--- config.mk ---
export PLATFORM = ihp-sg13g2
export DESIGN_NAME = mux4_arbiter
export DESIGN_NICKNAME = d
export VERILOG_FILES = /design/src/rtl/mux4_arbiter_pkg.sv /design/src/rtl/mux4_arbiter_mux4.sv /design/src/rtl/mux4_arbiter.sv
export SDC_FILE = /design/constraint.sdc
export NUM_CORES = 1
export LEC_CHECK = 0
export BUFFER_PORTS_ARGS = -buffer_cell sg13g2_buf_2
export CORE_MARGIN = 20
export CORE_UTILIZATION = 30
export DETAILED_ROUTE_END_ITERATION = 12
export PLACE_DENSITY = 0.58
export RECOVER_POWER = 50
export SLEW_MARGIN = 0
export SYNTH_ARGS = -nofsm -noshare
export SYNTH_HDL_FRONTEND = slang
export SYNTH_SLANG_ARGS = --single-unit
--- constraint.sdc ---
create_clock -name i_clock -period 1.7 [get_ports i_clock]
set_input_delay 0.51 -clock i_clock [delete_from_list [all_inputs] [get_ports i_clock]]
set_output_delay 0.51 -clock i_clock [all_outputs]
set_load 0.05 [all_outputs]
--- src/rtl/mux4_arbiter_pkg.sv ---
// mux4_arbiter_pkg: shared widths, requester count and FSM state encoding
package mux4_arbiter_pkg;
  localparam int NB_DEFAULT        = 32;
  localparam int NB_SELECT_DEFAULT = 2;
  localparam int N_REQ             = 4;
  typedef enum logic {
    ST_IDLE = 1'b0,
    ST_FULL = 1'b1
  } state_e;
endpackage

--- src/rtl/mux4_arbiter_mux4.sv ---
// mux4: 4:1 word multiplexer
//   i_select -> picks i_a/i_b/i_c/i_d onto o_data
module mux4 #(
  parameter int NB = 32
) (
  input  logic [1:0]    i_select,
  input  logic [NB-1:0] i_a,
  input  logic [NB-1:0] i_b,
  input  logic [NB-1:0] i_c,
  input  logic [NB-1:0] i_d,
  output logic [NB-1:0] o_data
);
  always_comb o_data = i_select[1] ? (i_select[0] ? i_d : i_c) : (i_select[0] ? i_b : i_a);
endmodule

--- src/rtl/mux4_arbiter.sv ---
// mux4_arbiter: round-robin arbiter of four requesters into one registered valid/ready word
//   i_clock, i_reset (async, active-low)
//   i_req, i_a..i_d  -> four requesters; o_grant one-hot accept strobe (combinational)
//   o_data, o_select, o_valid / i_ready -> registered output handshake
module mux4_arbiter
  import mux4_arbiter_pkg::*;
#(
  parameter int NB        = NB_DEFAULT,
  parameter int NB_SELECT = NB_SELECT_DEFAULT
) (
  input  logic                 i_clock,
  input  logic                 i_reset,
  input  logic [N_REQ-1:0]     i_req,
  input  logic [NB-1:0]        i_a,
  input  logic [NB-1:0]        i_b,
  input  logic [NB-1:0]        i_c,
  input  logic [NB-1:0]        i_d,
  input  logic                 i_ready,
  output logic [N_REQ-1:0]     o_grant,
  output logic [NB-1:0]        o_data,
  output logic [NB_SELECT-1:0] o_select,
  output logic                 o_valid
);
  state_e               state_q;
  logic [NB-1:0]        data_q;
  logic [NB-1:0]        mux_out;
  logic [NB_SELECT-1:0] sel_q;
  logic [NB_SELECT-1:0] ptr_q;
  logic [NB_SELECT-1:0] winner;
  logic                 found;
  logic                 take;
  // Scans from lowest to highest priority so the highest-priority hit is written last.
  function automatic logic [NB_SELECT:0] pick(input logic [N_REQ-1:0] req, input logic [NB_SELECT-1:0] ptr);
    logic [NB_SELECT:0]   r;
    logic [NB_SELECT-1:0] k;
    r = '0;
    for (int i = N_REQ - 1; i >= 0; i--) begin
      k = ptr + NB_SELECT'(i);
      if (req[k]) r = {1'b1, k};
    end
    return r;
  endfunction
  assign {found, winner} = pick(i_req, ptr_q);
  assign take            = found && (state_q == ST_IDLE || i_ready);
  // Reset gates only the combinational strobe, keeping it out of the flops' data path.
  assign o_grant         = (i_reset && take) ? N_REQ'(1) << winner : '0;
  assign o_valid         = state_q == ST_FULL;
  assign o_data          = data_q;
  assign o_select        = sel_q;
  mux4 #(.NB(NB)) u_mux4 (
    .i_select (winner),
    .i_a      (i_a),
    .i_b      (i_b),
    .i_c      (i_c),
    .i_d      (i_d),
    .o_data   (mux_out)
  );
  always_ff @(posedge i_clock or negedge i_reset) begin
    if (!i_reset) begin
      state_q <= ST_IDLE;
      data_q  <= '0;
      sel_q   <= '0;
      ptr_q   <= '0;
    end else if (take) begin
      state_q <= ST_FULL;
      data_q  <= mux_out;
      sel_q   <= winner;
      ptr_q   <= winner + NB_SELECT'(1);
    end else if (state_q == ST_FULL && i_ready) begin
      state_q <= ST_IDLE;
    end
  end
endmodule

==> run metrics, run 1 <==
routed length per instance=28.9 um; core area=18300 um2; I/O Buffers=173; Total Routed Length=18.8 mm; CP max FO=5; final hold vios=0; Critical Path Sink Type=output pin; Pwr Total=0.00335 W; top post-synthesis cells by count=64 x nor2_1, 37 x dfrbpq_1, 35 x a221oi_1, 28 x inv_1, 28 x o21ai_1; ANT cells=0; Critical Path RT=1.19 ns; area of the die=31900 um2; Tmin final=about 1.7 ns; GP Congestion=0.579; type of origin of the critical path=input port; Max IR drop VDD=approximately 5.3 mV; Num CTS Buffers=9; maximum clock path buffer count=2; Post-DRT Antenna Nets=0; most used cell, CP=buf_8; layout net count=785; Leak=692 nW; CTS Hold Buffers Added=0; vias in the first global route=4014; max-capacitance violation count=0; count leader, synth=nor2_1; top cells by area, synth=dfrbpq_1 31%, a221oi_1 8.8%, nor2_1 8.1%; CP Data Arrival Time=1.16 ns; Die W=179 um; initial DRC count=just under 200; Detailed Place HPWL=16.0 mm; final core utilization=42.8%; final slew viol count=0; CP cell instances=buf_8, or2_1, a221oi_1, nor2b_2, buf_8; unrepaired setup endpoints after global routing=true; critical path class=input port to output pin; initial antenna violation count=0; Cell Area, Synth=5770 um2; global route overflow=0; register area share after synthesis=31.4%; Setup Viol. Count Final=0; Synth area leader=dfrbpq_1; warnings from Yosys=1; Critical Path Max Stage Delay=0.19 ns; worst slew pin tran=~0.25 ns; Die Y=roughly 180 um; I/O Pins=about 170; Initial Utilization=31.5%; placed inst area=7540 um2; Clk Tree Root Cell=buf_4; global-route wire length before repair=27.9 mm; Worst Clk Skew=0.00425 ns; Finished Cell Area=between 7000 and 8000 um2; total track usage=approximately 8%; CTS tree=done; Synth Instances=422; largest net degree at the start of global routing=9; ys flop type=dfrbpq_1; row count=35; Final Cycle Share=98.1%; status=finished, final reports clean; max_slew headroom=90.2%; syn avg cell area=13.7 um2; Fmax=0.600 GHz; Tapcells=0; routed vias=3797; Syn Nets=between 500 and 600; CP max stage cell=a221oi_1; number of vias per cell=5.83; Hold Path Depth=2; clock sink count=37; R2R cell count=8; Layout fillers=1189; setup_tns=0 ns; Syn-to-layout area delta=35.7%; Worst-Skew Late Latency=between 0.2 and 0.25 ns; #FFs+latches synth=37; PwrDens=428 nW/um2; worst hold path type=flip-flop to flip-flop; Post-route DRC=0; post-synth top area share=31.4%; H-tree Lvls=3; clock slew at reported path FFs=approximately 0.05 ns; max-fanout violation count=0; drt pass-1 iters=4; share of layout cells above drive strength 1=between 20 and 30%; Yosys cell types=30
## through the flow
step / std cells / hold slack (ns) / setup slack (ns)
after floorplan: 422 / 0.370 / -0.0444
after global placement: 633 / 0.285 / -0.0584
after detailed placement: 633 / 0.290 / -0.0764
after CTS: 647 / 0.303 / -0.00151
after global routing: 651 / 0.308 / -0.00408
final: 651 / 0.297 / 0.0321
## state kept, by name, indices dropped and copies added, names as in the netlist
signal and count:
o_data 32, o_select 2, o_valid 1, ptr_q 2
## what timing repair did
item                       4_1_cts  5_1_grt
resized for setup               15        6
setup buffers                    2        4
setup endpoints to repair        4        4
cloned                           0        0
pin swaps                        3        7
## cells in the final DEF, fill, tap and decap left out, drive strengths merged
cell	netlist	layout
a21oi	23	23
or2	2	2
inv	28	31
xnor2	1	1
and3	1	1
nand3b	14	14
a22oi	12	12
a21o	22	22
nor2	67	67
a221oi	35	35
o21ai	28	28
nand3	25	25
nand2	24	24
nor2b	17	17
nor3	1	1
buf	45	271
dfrbpq	37	37
nor4	13	13
mux2	23	23
and2	1	1
nand2b	3	3
## per-layer routing
metal,GRT usage [%],vias up,routed length [um]
Metal1,-,1988,-
Metal2,19.2,1716,9750
Metal3,12.5,93,8500
Metal4,0.428,0,583
Metal5,0,-,0
## power breakdown
group	total, W	switching, W	internal [W]
Clock	0.000428	0.000228	0.000200
Sequential	0.00148	0.0000704	0.00141
Combinational	0.00144	0.000888	0.000553
## cell families (layout without fill, tap and decap cells)
| logic type | Yosys count | count (layout) | share of synthesized area (%) |
|---|---|---|---|
| AND/OR/NAND/NOR | 168 | 168 | 25.5 |
| buffers and inverters | 73 | 302 | 11.5 |
| AO/OA/AOI/OAI | 120 | 120 | 24.0 |
| multiplexers | 23 | 23 | 7.26 |
| XOR/XNOR | 1 | 1 | 0.252 |
| flip-flops | 37 | 37 | 31.4 |
## critical path, delay by kind of cell
family | cells | cell delay, ns
and+or+nand+nor | 2 | 0.28
buffers and inverters | 2 | 0.17
AOI/OAI and AO/OA | 1 | 0.19
## worst paths after layout
kind                       startpoint           to  slack (ns)
max                          i_req[3]   o_grant[1]        0.03
min                        o_data[31]   o_data[31]        0.30
min reg2reg                o_data[31]   o_data[31]        0.30
min in group asynchronous     i_reset  o_select[0]        0.65
max in group asynchronous     i_reset   o_data[23]        0.51
max reg2reg                  ptr_q[0]   o_data[11]        0.29
## layout make-up
cell class                 instances  area (um2)  share of cell area (%)
timing repair buffer             262        2400                    30.7
inverter                          28         154                    1.97
sequential                        37        1810                    23.2
clock inverter                     3        16.3                   0.209
clock buffer                       9         131                    1.67
multi-input combinational        312        3310                    42.3
No activity file was read; power rests on OpenSTA's default activity.
==> inputs of run 2 (changes only) <==
--- a/config.mk
+++ b/config.mk
@@ -5,11 +5,12 @@
 export SDC_FILE = /design/constraint.sdc
 export NUM_CORES = 1
 export LEC_CHECK = 0
+export ABC_AREA = 1
 export BUFFER_PORTS_ARGS = -buffer_cell sg13g2_buf_2
 export CORE_MARGIN = 20
 export CORE_UTILIZATION = 30
 export DETAILED_ROUTE_END_ITERATION = 12
-export PLACE_DENSITY = 0.58
+export PLACE_DENSITY = 0.6
 export RECOVER_POWER = 50
 export SLEW_MARGIN = 0
 export SYNTH_ARGS = -nofsm -noshare
==> run 2 against run 1 <==
  * The run now ends with negative setup slack unresolved
  * Total power grew 57%
  * Die area fell by 11%
  * Wire length down 9.9%
  * Critical path type unchanged
  * Clock skew grew 0.0042 ns
  * First-iteration DRC count decreased by 26%
  * Worst setup slack worse by 0.14 ns
  * Critical path depth grew 4
  * Largest power group is now combinational logic
==> run metrics, run 2 <==
status=complete, but fails checks; failing checks=negative setup slack; Post-route DRC=0 (unchanged); largest net degree at the start of global routing=9 (unchanged); max reg flops=32 (unchanged); initial DRC count=143 (-26%); Syn Nets=520 (-6.6%); I/O Pins=174 (unchanged); Total Routed Length=17.0 mm (-9.9%); critical path class=input port to output pin; syn avg cell area=12.9 um2 (-5.5%); ys flop type=dfrbpq_1; drt pass-1 iters=5 (+1); sequential share of power=35.7% (-8.5 points); H-tree Lvls=3 (unchanged); multi-input logic area=2880 um2 (-13%); Clk Tree Root Cell=buf_4; ANT cells=0 (unchanged); Critical Path Sink Type=output pin; final hold vios=0 (unchanged); Num CTS Buffers=9 (unchanged); row count=33 (-5.7%); Initial Utilization=31.1% (-0.44 points); Synth area leader=dfrbpq_1; Max IR drop VDD=10.4 mV (+96%); internal power=0.00305 W (+41%); max-fanout violation count=0 (unchanged); max_slew headroom=89.8% (-0.34 points); unrepaired setup endpoints after global routing=true; warnings from Yosys=1 (unchanged); Switch Pwr=0.00220 W (+86%); Post-DRT Antenna Nets=0 (unchanged); combinational power share=56.4% (+13 points); Setup Viol. Count Final=4 (+4); setup slack at placement=-0.225 ns (-0.148 ns); Tapcells=0 (unchanged); clock slew at reported path FFs=0.04 ns (about the same); post-synth top area share=36.4% (+5.0 points); setup_tns=-0.340 ns (-0.340 ns); final slew viol count=0 (unchanged); Critical Path RT=1.19 ns (about the same); Layout fillers=1036 (-13%); global-route wire length before repair=25.3 mm (-9.5%); global route overflow=0 (unchanged); worst hold path type=flip-flop to flip-flop; CP Data Arrival Time=1.30 ns (+0.14 ns); final worst slack=-0.106 ns (-0.138 ns); Tmin final=1.81 ns (+0.138 ns); clock sink count=37 (unchanged); Final Cycle Share=106% (+8.1 points); sw frac=41.9% (+6.5 points); layout net count=758 (-3.4%); placed inst area=6810 um2 (-9.7%); PwrDens=719 nW/um2 (+68%); Leak=583 nW (-16%); register area share after synthesis=36.4% (+5.0 points); Finished Cell Area=7300 um2 (-6.7%); top cells by area, synth=dfrbpq_1 36%, nand3_1 16%, nor2b_1 14%; routed length per instance=27.2 um (-6.0%); CP max FO=6 (+1); Die W=169 um (-5.6%); area of the die=28500 um2 (-11%); core area=16000 um2 (-13%); Syn-to-layout area delta=46.8%; share of layout cells above drive strength 1=33.7% (+5.2 points); GP Congestion=0.552 (-4.7%); vias in the first global route=3577 (-11%); Pwr Total=0.00525 W (+57%); maximum clock path buffer count=2 (unchanged); most frequent cells in the layout=142 x buf_2, 98 x buf_1, 86 x nand3_1, 76 x nor2b_1, 35 x dfrbpq_1; Cell Area, Synth=4970 um2 (-14%); number of vias per cell=5.39 (-7.6%); type of origin of the critical path=input port; Worst-Skew Late Latency=0.23 ns (about the same); Routed Metal3 length=7.12 mm (-16%); routed wl Metal4=410 um (-30%); max-capacitance violation count=0 (unchanged); final core utilization=45.7% (+2.9 points); Yosys cell types=21 (-30%); worst slew pin tran=0.255 ns (+0.00847 ns); wl on Metal2=9.44 mm (-3.2%); Fmax=0.554 GHz (-7.6%); count leader, synth=nand3_1; clock network fraction of total power=7.9% (-4.9 points); commonest non-fill, non-tap cell in the layout=buf_2; sequential cell area=1820 um2 (about the same); routed vias=3364 (-11%); total track usage=8.01% (+0.17 points); CTS tree=done; Detailed Place HPWL=13.9 mm (-13%); Worst Clk Skew=0.00840 ns (+0.00415 ns); I/O Buffers=173 (unchanged); top layer in use=Metal4; initial antenna violation count=0 (unchanged); Die Y=169 um (-5.6%); top post-synthesis cells by count=86 x nand3_1, 76 x nor2b_1, 37 x dfrbpq_1, 32 x nand2b_1, 27 x nand2_1; #FFs+latches synth=37 (unchanged); Synth Instances=385 (-8.8%)
-- run 2: final cells by class --
cell class	count	area share (%)
clock buffer	9	1.79
clock inverter	3	0.224
inverter	11	1.14
multi-input combinational	308	39.4
sequential	37	24.9
timing repair buffer	256	32.5
-- run 2: power by group through the flow --
stage	registers, W	logic [W]	clock network, W
2_1_floorplan	0.00251	0.00136	0
3_3_place_gp	0.00188	0.00282	0
3_5_place_dp	0.00189	0.00284	0
4_1_cts	0.00188	0.00298	0.000430
5_1_grt	0.00192	0.00324	0.000457
6_report	0.00188	0.00296	0.000414
-- run 2: timing repair --
item / in CTS / in global routing
pin swaps: 8 / 12
hold endpoints to repair: 0 / 0
setup buffers: 18 / 4
hold buffers: 0 / 0
endpoints found under the setup margin: 4 / 36
gates cloned: 0 / 0
gates resized for setup: 28 / 25
-- run 2: logic make-up (layout without fill, tap and decap cells) --
kind of cell	count (synthesis)	after routing	share of synthesized area, %
mux	1	1	0.365
compound gates	27	27	5.18
simple gates	280	280	50.8
buf+inv	40	279	7.19
flops	37	37	36.4
-- run 2: metrics by stage --
step | hold WS [ns] | instances
CTS | 0.309 | 625
detailed placement | 0.301 | 595
floorplan | 0.311 | 385
finish | 0.302 | 624
global route | 0.321 | 624
global placement | 0.287 | 595
-- run 2: final timing paths --
check	start	endpoint	slack, ns	depth (start not counted)
setup / recovery	i_req[0]	o_grant[1]	-0.11	9
hold / removal	o_select[0]	o_select[0]	0.30	2
setup reg to reg	ptr_q[0]	o_data[12]	0.16	17
hold reg to reg	o_select[0]	o_select[0]	0.30	2
max in group asynchronous	i_reset	o_data[29]	0.45	4
min in group asynchronous	i_reset	ptr_q[1]	0.67	2
-- run 2: critical path, stage by stage --
cell     delay, ns
buf_16        0.05
nand2_2       0.05
nor2_2        0.07
nor2_2        0.05
nand2_2       0.05
nand2_2       0.10
buf_2         0.11
nor4_2        0.16
buf_8         0.14
-- run 2: routing by layer --
layer	GRT usage (%)	up-vias
Metal1	-	1793
Metal2	21.3	1510
Metal3	11.9	61
Metal4	0	0
Metal5	0	-
